## src/rtl/dec_is_buffer.sv

```systemverilog
// Decode-to-issue decoupling FIFO: first-word fall-through, per-entry sequence
// tags for age ordering, and a single-cycle flush that keeps the tag counter.
`ifndef AddrWidth
`define AddrWidth 32
`endif

module dec_is_buffer #(
  parameter int unsigned ADDR  = `AddrWidth,
  parameter int unsigned PKT   = 64,
  parameter int unsigned DEPTH = 4,
  parameter int unsigned SEQ   = 8
) (
  input  logic                     clk,
  input  logic                     reset_,
  input  logic                     flush,
  input  logic                     dec_valid,
  input  logic [ADDR-1:0]          dec_pc,
  input  logic [PKT-1:0]           dec_pkt,
  output logic                     dec_stall,
  output logic                     is_valid,
  output logic [ADDR-1:0]          is_pc,
  output logic [PKT-1:0]           is_pkt,
  output logic [SEQ-1:0]           is_seq,
  input  logic                     is_stall,
  output logic [$clog2(DEPTH):0]   count
);

  localparam int unsigned PtrW = $clog2(DEPTH);
  localparam int unsigned CntW = PtrW + 1;

  typedef struct packed {
    logic [ADDR-1:0] pc;
    logic [PKT-1:0]  pkt;
    logic [SEQ-1:0]  seq;
  } entry_t;

  entry_t          mem_q [DEPTH];
  logic [PtrW-1:0] head_q, head_d;
  logic [PtrW-1:0] tail_q, tail_d;
  logic [CntW-1:0] count_q, count_d;
  logic [SEQ-1:0]  seq_q, seq_d;
  logic            push_c;
  logic            pop_c;
  entry_t          head_ent_c;

  // Stall looks only at registered occupancy, so issue never reaches decode combinationally.
  assign dec_stall  = (count_q == CntW'(DEPTH));
  assign is_valid   = (count_q != '0) && !flush;
  assign push_c     = dec_valid && !dec_stall && !flush;
  assign pop_c      = is_valid && !is_stall;
  assign head_ent_c = mem_q[head_q];
  assign is_pc      = head_ent_c.pc;
  assign is_pkt     = head_ent_c.pkt;
  assign is_seq     = reset_ ? head_ent_c.seq : '0;
  assign count      = count_q;

  // Next-state for pointers, occupancy and tag counter; flush wins over push/pop.
  always_comb begin
    head_d  = head_q;
    tail_d  = tail_q;
    count_d = count_q;
    seq_d   = seq_q;
    if (push_c) begin
      seq_d = seq_q + SEQ'(1);
    end
    if (flush) begin
      head_d  = '0;
      tail_d  = '0;
      count_d = '0;
    end else begin
      if (push_c) tail_d = tail_q + PtrW'(1);
      if (pop_c)  head_d = head_q + PtrW'(1);
      if (push_c && !pop_c)      count_d = count_q + CntW'(1);
      else if (pop_c && !push_c) count_d = count_q - CntW'(1);
    end
  end

  always_ff @(posedge clk or negedge reset_) begin
    if (!reset_) begin
      head_q  <= '0;
      tail_q  <= '0;
      count_q <= '0;
      seq_q   <= '0;
    end else begin
      head_q  <= head_d;
      tail_q  <= tail_d;
      count_q <= count_d;
      seq_q   <= seq_d;
    end
  end

  // Payload storage carries no reset; occupancy alone qualifies it.
  always_ff @(posedge clk) begin
    if (push_c) begin
      mem_q[tail_q] <= '{pc: dec_pc, pkt: dec_pkt, seq: seq_q};
    end
  end

endmodule

```

## config.mk

```make
export PLATFORM = ihp-sg13g2
export DESIGN_NAME = dec_is_buffer
export DESIGN_NICKNAME = d
export VERILOG_FILES = /design/src/rtl/dec_is_buffer.sv
export SDC_FILE = /design/constraint.sdc
export NUM_CORES = 1
export LEC_CHECK = 0
export ABC_AREA = 1
export BUFFER_PORTS_ARGS = -buffer_cell sg13g2_buf_2
export CAP_MARGIN = 20
export CORE_UTILIZATION = 30
export CTS_CLUSTER_SIZE = 8
export DETAILED_ROUTE_END_ITERATION = 8
export HOLD_SLACK_MARGIN = 0.12
export SYNTH_ARGS = -nofsm -noshare
export SYNTH_HDL_FRONTEND = slang
export SYNTH_SLANG_ARGS = --single-unit
export TNS_END_PERCENT = 100
```

## constraint.sdc

```tcl
create_clock -name clk -period 1.8 [get_ports clk]
set_input_delay 0.18 -clock clk [delete_from_list [all_inputs] [get_ports clk]]
set_output_delay 0.18 -clock clk [all_outputs]
set_load 0.03 [all_outputs]
```

==> results of run 1 <==
## power by group
| group | internal, mW | switching [mW] | total [mW] |
|---|---|---|---|
| Clock | 5.25 | 2.86 | 8.11 |
| Sequential | 18.6 | 1.36 | 19.9 |
| Combinational | 3.79 | 6.56 | 10.3 |
| Total | 27.6 | 10.8 | 38.4 |
## routing by layer
layer | wire length, um | up-vias | global-route usage
Metal1 | - | 8927 | -
Metal2 | 37680 | 7137 | 0.1489
Metal3 | 34920 | 140 | 0.1155
Metal4 | 731 | 0 | 0.0001451
Metal5 | 0 | - | 0
## worst max-delay path, cell delays in order (launching register included)
cell	delay (ps)
dfrbpq_2	240
buf_8	120
buf_1	110
buf_2	130
buf_1	140
a21oi_1	90
a22oi_1	170
buf_2	170
## final cells by class
type | count | area, um2
Clock buffer | 65 | 2948
Clock inverter | 1 | 5.443
Fill cell | 7284 | 71340
Inverter | 126 | 691.3
Multi-Input combinational cell | 1418 | 11950
Sequential cell | 431 | 21120
Tie cell | 416 | 3019
Timing Repair Buffer | 607 | 6015
## logic make-up after synthesis
family | Yosys count | synth area share
XOR/XNOR | 7 | 0.002849
other | 1 | 0.0002035
buffers and inverters | 292 | 0.07285
AO/OA/AOI/OAI | 739 | 0.1928
flip-flops | 431 | 0.5920
AND/OR/NAND/NOR | 672 | 0.1393
## layout by cell type, fill, tap and decap left out, drive strengths merged
cell and n:
nor2b 3, xnor2 7, nand2b 16, and2 1, nand4 2, nor2 6
inv 127, nand2 627, a21oi 215, tiehi 416, buf 575, a22oi 96
nand3 16, dfrbpq 431, dlygate4sd3 97, o21ai 428, nor3 1
## metrics by stage
stage / utilization / instances / hold slack (ps) / area [um2]
final: 0.3907 / 3064 / 198.9 / 45740
after global routing: 0.3907 / 3064 / 162.4 / 45740
after CTS: 0.3906 / 3064 / 124.3 / 45730
after detailed placement: 0.3517 / 2901 / 276.2 / 41180
after global placement: 0.3517 / 2900 / 271.7 / 41180
after floorplan: - / 2557 / 260.1 / 38680
## worst paths after layout
| kind | slack, ps | start | to |
|---|---|---|---|
| setup / recovery | 170 | head_q[0]$_DFFE_PN0P_ | is_pkt[6] |
| hold / removal | 200 | is_stall | head_q[0]$_DFFE_PN0P_ |
| setup reg to reg | 260 | count[0]$_DFFE_PN0P_ | mem_q[1][26]$_DFFE_PP_ |
| hold reg to reg | 280 | seq_q[5]$_DFFE_PN0P_ | seq_q[5]$_DFFE_PN0P_ |
| max in group asynchronous | 1160 | reset_ | seq_q[6]$_DFFE_PN0P_ |
| min in group asynchronous | 320 | reset_ | head_q[0]$_DFFE_PN0P_ |
## state kept, by name, indices dropped and copies added (netlist names)
signal and cells:
count 3, head_q 2, mem_q 416, seq_q 8, tail_q 2
## timing repair
action / CTS / global route
gates resized for setup: 6 / 7
pin swaps: 0 / 1
endpoints found under the hold margin: 382 / 0
hold buffers: 97 / 0
endpoints found under the setup margin: 35 / 52
==> impl_results.md, run 1 <==
* Prevailing post-synth register cell: dfrbpq_1
* Sequential share of the synthesized area at 0.5920
* Max frequency at 614.3 MHz
* DR vias at 16,204
* WP data arrival at 1450 ps
* Clock buffer depth at 3
* Top cells by area, synth: dfrbpq_1 (59%), nand2_1 (13%), o21ai_1 (11%), a21oi_1 (5.5%), a22oi_1 (2.9%)
* Final setup violation count at 0
* Unique masters post-synth at 24
* Fin nets at 3,164
* First-pass GRT wire length at 112,800 um
* H-tree depth at 3
* Number of global-route vias before repair at 16,910
* RSZ-0062 raised after global routing: false
* Well Taps at 0
* Fin crit period at 1628 ps
* Worst setup margin at 172.2 ps
* Via-to-Cell Ratio at 5.289
* Core area at 117,100 um2
* R2R depth at 10
* Clock Sinks at 431
* #FFs+latches synth at 431
* Crit path max fanout at 7
* Worst Max-Slew Pin Slew at 268.8 ps
* Io pins at 210
* Post-DP HPWL at 55,950 um
* Status: finished, final reports clean
* Port Buffers at 209
* Antenna violations before repair at 0
* TritonCTS clock tree: done
* Worst Setup Start Kind: register
* GRT Overall Usage at 0.06553
* Slew margin rel. at 0.8928
* Final Power at 38.39 mW
* Die Width at 379.8 um
* Netlist Area Pre-Place at 35,670 um2
* Share of the synthesized area in the top cell type at 0.5920
* Max-slew violations at 0
* CTS clk-pin slew, worst paths at 30 ps
* Max-fanout violation count at 0
* Largest net degree at the start of global routing at 9
* CTS Root Cell: buf_16
* Setup TNS at 0 ps
* Starting Density at 0.3046
* Total Die Area at 144,300 um2
* Final Hold Vio Count at 0
* Req. time, crit path at 1620 ps
* Top-count cell post-synth: nand2_1
* DRC viols at 0
* Final ANT Viol Nets at 0
* Post-CTS Setup Bufs at 0
* Pleak at 4726 nW
* Setup Crit Path Kind: register to output pin
* Mapped Cells at 2,142
* Max-cap violation count at 0
* Die Ht at 379.8 um
* Crit end category: output pin
* Synthesis Warnings at 1
* Hold depth at 4
* Yosys top cell by area: dfrbpq_1
* Site Rows at 90
* Pwr Density at 839.1 nW/um2
* Area growth syn-to-layout at 28.25%
* DRT Wirelength at 73,330 um
* Pre-antenna DRT Iters at 5
* Post-Place Worst Slack at 241.1 ps
* GR Overflow Total at 0
* Crit share post-route at 0.9043
* Routability Congestion at 0.5174
* WL per Instance at 23.93 um
* Clock latency on the worst-skew pair at 290 ps
* Share of layout cells above drive strength 1 at 0.1119
* VDD IR max at 15,940 uV
* Syn_area_per_cell at 16.65 um2
* # diodes at 0
* Worst Hold Class: primary input to register
* Number of buffers created by CTS at 63
* Drt first-iter violations at 591
* Synth cell count leaders: nand2_1 (625), dfrbpq_1 (431), o21ai_1 (428)
* Worst Skew at 6.441 ps
(Power assumes the default switching activity.)
==> inputs of run 2 (changes only) <==
Settings changed: REMOVE_ABC_BUFFERS set to 1.
==> impl_results.md, run 2 (synthesized netlist as in run 1, its figures left out) <==
* Status: finished, final reports clean
* Routability Congestion at 0.5199 (+0.48%)
* Number of buffers created by CTS at 63 (unchanged)
* Hold depth at 3 (-1)
* Crit end category: output pin
* GR Overflow Total at 0 (unchanged)
* Worst setup margin at 196.9 ps (+24.68 ps)
* Fin nets at 3,155 (-0.28%)
* Clock latency on the worst-skew pair at 290 ps (about the same)
* Worst-path cell chain: inv_2 > buf_8 > buf_2 > buf_4 > buf_1 > nand2_1 > a22oi_1 > buf_2
* Worst Setup Start Kind: register
* Metal4 routed WL at 624 um (-15%)
* HP Start: dec_pc[11]
* Max reg flops at 416 (unchanged)
* Hold Path Sink: mem_q[0][83]$_DFFE_PP_
* Slowest stage delay, CP at 190 ps (-50 ps)
* Worst Setup SP: head_q[0]$_DFFE_PN0P_
* Crit path depth at 8 (+1)
* Share of layout cells above drive strength 1 at 0.1133 (+0.001312)
* Fin cells at 3,055 (-0.29%)
* CTS clk-pin slew, worst paths at 30 ps (about the same)
* Die Width at 379.8 um (unchanged)
* Post-DP HPWL at 56,880 um (+1.7%)
* Via-to-Cell Ratio at 5.311 (+0.42%)
* Crit path max fanout at 8 (+1)
* Clock Sinks at 431 (unchanged)
* Die Ht at 379.8 um (unchanged)
* R2R depth at 9 (-1)
* Final Power at 38.40 mW (about the same)
* Cell mode on critical path: buf_2
* Req. time, crit path at 1620 ps (about the same)
* CTS Root Cell: buf_16
* Max frequency at 623.8 MHz (+1.5%)
* Max-cap violation count at 0 (unchanged)
* Crit path max-delay cell type: dfrbpq_1
* DRT Wirelength at 73,340 um (about the same)
* Final setup violation count at 0 (unchanged)
* Final Hold Vio Count at 0 (unchanged)
* Commonest non-fill, non-tap cell in the layout: nand2_1
* Worst Hold Class: primary input to register
* WP data arrival at 1420 ps (-30 ps)
* Pwr Density at 839.5 nW/um2 (about the same)
* Dpl cells at 2,895 (-0.21%)
* Pre-antenna DRT Iters at 5 (unchanged)
* Filler cells at 7,330 (+0.63%)
* Well Taps at 0 (unchanged)
* Commonest non-fill, non-tap cells in the layout: nand2_1 (625), dfrbpq_1 (431), o21ai_1 (428), tiehi (416), buf_2 (242)
* Detail Route Metal3 WL at 33,670 um (-3.6%)
* Crit share post-route at 0.8906 (-0.01371)
* Clock buffer depth at 3 (unchanged)
* Worst Max-Slew Pin Slew at 286.9 ps (+18.12 ps)
* Post-CTS Setup Bufs at 0 (unchanged)
* DR vias at 16,225 (+0.13%)
* Pleak at 4711 nW (-0.31%)
* Worst reg2reg startpoint: count[0]$_DFFE_PN0P_
* GRT Overall Usage at 0.06535 (-0.0001820)
* Worst Skew at 6.871 ps (+0.4302 ps)
* # diodes at 0 (unchanged)
* R2R Setup Slk at 390 ps (+130 ps)
* Fin crit period at 1603 ps (-24.68 ps)
* Post-Place Worst Slack at 309.1 ps (+68.01 ps)
* RSZ-0062 raised after global routing: true
* H-tree depth at 3 (unchanged)
* Core area at 117,100 um2 (unchanged)
* Setup TNS at 0 ps (unchanged)
* Max-fanout violation count at 0 (unchanged)
* Top reg by flops: mem_q
* First-pass GRT wire length at 113,500 um (+0.55%)
* WL per Instance at 24.00 um (+0.30%)
* Port Buffers at 209 (unchanged)
* VDD IR max at 38,320 uV (+140%)
* Max-slew violations at 0 (unchanged)
* DRC viols at 0 (unchanged)
* Area growth syn-to-layout at 28.23% (about the same)
* Final ANT Viol Nets at 0 (unchanged)
* CP Buf/Inv Count at 6 (+1)
* Io pins at 210 (unchanged)
* CP top delay family: buffers and inverters
* Slew margin rel. at 0.8856 (-0.007226)
* Number of global-route vias before repair at 17,116 (+1.2%)
* Drt first-iter violations at 617 (+4.4%)
* Total Die Area at 144,300 um2 (unchanged)
* TritonCTS clock tree: done
* Antenna violations before repair at 0 (unchanged)
* Site Rows at 90 (unchanged)
* R2r endpoint: mem_q[3][15]$_DFFE_PP_
* Setup Crit Path Kind: register to output pin
* Largest net degree at the start of global routing at 9 (unchanged)
* Metal2 Routed Length at 39,050 um (+3.6%)
* Starting Density at 0.3046 (unchanged)
## run 2: cell types whose count changed in the layout (fill, tap and decap cells not counted)
cell           before  now
inv_1             124  125
dlygate4sd3_1      97   94
buf_1             241  230
buf_4              11   18
dfrbpq_2            1    0
buf_2             247  242
dfrbpq_1          430  431
inv_2               3    2
buf_8              10   13
## run 2: stage by stage
step                        util  cell area (um2)  hold slack (ps)
after floorplan                -            36770            260.1
after CTS                 0.3906            45740            126.8
after global routing      0.3907            45740            132.3
after detailed placement  0.3523            41240            276.6
final                     0.3907            45740            176.4
after global placement    0.3521            41230            274.7
## run 2: worst max path at each step
stage                       to
global route         is_pc[14]
floorplan            is_seq[0]
finish              is_pkt[55]
detailed placement  is_pkt[55]
CTS                  is_pc[11]
global placement     is_pc[11]
## run 2: what timing repair did
item / 4_1_cts / 5_1_grt
hold buffers: 94 / 0
pin swaps: 0 / 0
hold endpoints to repair: 361 / 0
gates resized for setup: 1 / 2
setup endpoints to repair: 5 / 6
## run 2: power breakdown
part / switching, mW / internal [mW] / total [mW]
Combinational: 6.54 / 3.82 / 10.4
Sequential: 1.40 / 18.6 / 20.0
Clock: 2.82 / 5.25 / 8.07
Total: 10.8 / 27.6 / 38.4
## run 2: tightest hold or removal path, stage by stage
cell and delay (ps):
buf_2 70, inv_1 100, o21ai_1 80
## run 2: per-layer routing
layer   track usage  part of all wire  vias to the layer above
Metal5            0                 0                        -
Metal4            0            0.0085                        0
Metal3       0.1131              0.46                      122
Metal2       0.1512              0.53                     7187
Metal1            -                 -                     8916
## run 2: area by class of cell
| type | count | area, um2 | area share |
|---|---|---|---|
| Multi-Input combinational cell | 1418 | 11950 | 0.2613 |
| Timing Repair Buffer | 598 | 6013 | 0.1315 |
| Sequential cell | 431 | 21110 | 0.4616 |
| Clock inverter | 1 | 5.443 | 0.0001190 |
| Tie cell | 416 | 3019 | 0.06601 |
| Clock buffer | 65 | 2948 | 0.06446 |
| Inverter | 126 | 689.5 | 0.01507 |
==> inputs of run 3 (changes only) <==
Settings changed: MAX_ROUTING_LAYER set to Metal4.
==> impl_results.md, run 3 (synthesized netlist as in run 1, its figures left out) <==
* Slew margin rel. at 0.8805 (-0.005067)
* Max frequency at 622.3 MHz (-0.24%)
* Max-cap violation count at 0 (unchanged)
* Worst Hold Class: primary input to register
* Clock Sinks at 431 (unchanged)
* Commonest non-fill, non-tap cells in the layout: nand2_1 (625), dfrbpq_1 (431), o21ai_1 (428), tiehi (416), buf_2 (242)
* Max-fanout violation count at 0 (unchanged)
* Well Taps at 0 (unchanged)
* DR vias at 16,228 (+0.018%)
* Clock buffer depth at 3 (unchanged)
* WP data arrival at 1430 ps (about the same)
* Antenna violations before repair at 0 (unchanged)
* Crit share post-route at 0.8928 (+0.002123)
* Pleak at 4711 nW (unchanged)
* Setup Crit Path Kind: register to output pin
* Pwr Density at 839.7 nW/um2 (about the same)
* Crit end category: output pin
* Metal2 Routed Length at 39,000 um (-0.12%)
* Status: finished, final reports clean
* Worst-path cell chain: inv_2 > buf_8 > buf_2 > buf_4 > buf_1 > nand2_1 > a22oi_1 > buf_2
* Crit path max fanout at 8 (unchanged)
* TritonCTS clock tree: done
* Fin crit period at 1607 ps (+3.821 ps)
* Worst Skew at 7.548 ps (+0.6771 ps)
* GRT Overall Usage at 0.09014 (+0.02479)
* CTS Root Cell: buf_16
* Drt first-iter violations at 608 (-1.5%)
* Site Rows at 90 (unchanged)
* Pre-antenna DRT Iters at 5 (unchanged)
* Number of buffers created by CTS at 63 (unchanged)
* Crit path max-delay cell type: dfrbpq_1
* CTS clk-pin slew, worst paths at 30 ps (about the same)
* Routability Congestion at 0.6470 (+24%)
* Final setup violation count at 0 (unchanged)
* GR Overflow Total at 0 (unchanged)
* Die Ht at 379.8 um (unchanged)
* Via-to-Cell Ratio at 5.312 (about the same)
* Placed Area at 41,240 um2 (unchanged)
* Total Die Area at 144,300 um2 (unchanged)
* Fin nets at 3,155 (unchanged)
* Io pins at 210 (unchanged)
* Port Buffers at 209 (unchanged)
* Area growth syn-to-layout at 28.23% (unchanged)
* VDD IR max at 38,520 uV (+0.52%)
* DRC viols at 0 (unchanged)
* Die Width at 379.8 um (unchanged)
* Slowest stage delay, CP at 190 ps (about the same)
* Post-Route Utilization at 0.3907 (unchanged)
* RSZ-0062 raised after global routing: true
* # diodes at 0 (unchanged)
* DRT Wirelength at 73,370 um (about the same)
* First-pass GRT wire length at 113,800 um (+0.27%)
* Cell mode on critical path: buf_2
* Worst Setup Start Kind: register
* CP Buf/Inv Count at 6 (unchanged)
* Final ANT Viol Nets at 0 (unchanged)
* Largest net degree at the start of global routing at 9 (unchanged)
* WL per Instance at 24.01 um (about the same)
* Top reg by flops: mem_q
* H-tree depth at 3 (unchanged)
* Starting Density at 0.3046 (unchanged)
* Metal4 routed WL at 705 um (+13%)
* Core area at 117,100 um2 (unchanged)
* Share of layout cells above drive strength 1 at 0.1133 (unchanged)
* Final Hold Vio Count at 0 (unchanged)
* Max reg flops at 416 (unchanged)
* Detail Route Metal3 WL at 33,660 um (about the same)
* Min Hold Slack at 173.6 ps (-2.882 ps)
* Max-slew violations at 0 (unchanged)
* CP top delay family: buffers and inverters
* Number of global-route vias before repair at 17,207 (+0.53%)
* Clock latency on the worst-skew pair at 290 ps (about the same)
* Worst Max-Slew Pin Slew at 299.6 ps (+12.71 ps)
* Setup TNS at 0 ps (unchanged)
* Post-DP HPWL at 56,880 um (unchanged)
* Commonest non-fill, non-tap cell in the layout: nand2_1
* Req. time, crit path at 1620 ps (about the same)
* Non-Filler Cell Area, Final at 45,740 um2 (unchanged)
## run 3: cell counts in the layout (fill, tap and decap cells not counted)
No cell type changed its count.
## run 3: layer usage
| layer | up-vias | GRT usage | part of all wire |
|---|---|---|---|
| Metal1 | 8918 | - | - |
| Metal2 | 7194 | 0.1517 | 0.53 |
| Metal3 | 116 | 0.1131 | 0.46 |
| Metal4 | 0 | 0 | 0.0096 |
| Metal5 | - | - | 0 |
## run 3: path summary, 6_finish.rpt
check	startpoint	to	slack, ps	depth (start not counted)
setup / recovery	head_q[0]$_DFFE_PN0P_	is_pkt[55]	190	8
hold / removal	dec_pc[11]	mem_q[0][83]$_DFFE_PP_	170	3
setup reg to reg	count[0]$_DFFE_PN0P_	mem_q[1][16]$_DFFE_PP_	390	9
hold reg to reg	mem_q[0][34]$_DFFE_PP_	mem_q[0][34]$_DFFE_PP_	290	2
max in group asynchronous	reset_	seq_q[3]$_DFFE_PN0P_	1130	3
min in group asynchronous	reset_	count[0]$_DFFE_PN0P_	390	2
## run 3: power by group
group	total (mW)	switching, mW	internal (mW)
sequential	20.0	1.40	18.6
clock	8.08	2.83	5.25
combinational	10.4	6.54	3.82
## run 3: layout make-up
type,instances,area [um2]
fillers,7330,71340
multi-input cells,1418,11950
tie cells,416,3019
repair buffers,598,6013
clock buffers,65,2948
inverters,126,689.5
clock inverters,1,5.443
flip-flops and latches,431,21110
## run 3: through the flow
stage	power [mW]	cells	worst slack [ps]
after floorplan	26.72	2391	-3928
after global placement	30.20	2893	380.9
after detailed placement	30.46	2895	309.1
after CTS	38.73	3055	38.76
after global routing	40.41	3055	-1.086
final	38.41	3055	193.0
## run 3: timing repair
action / CTS / global route
endpoints found under the setup margin: 5 / 6
hold buffers: 94 / 0
pin swaps: 0 / 0
gates resized for setup: 1 / 2
gates cloned: 0 / 0
setup buffers: 0 / 0
endpoints found under the hold margin: 361 / 0
## run 3: worst register-to-register path, stage by stage (launching register included)
cell	delay (ps)
dfrbpq_1	220
nor2_2	80
nand2_2	50
nand2_2	110
nor2b_2	90
nand3_1	130
buf_4	140
buf_1	160
buf_1	180
o21ai_1	120
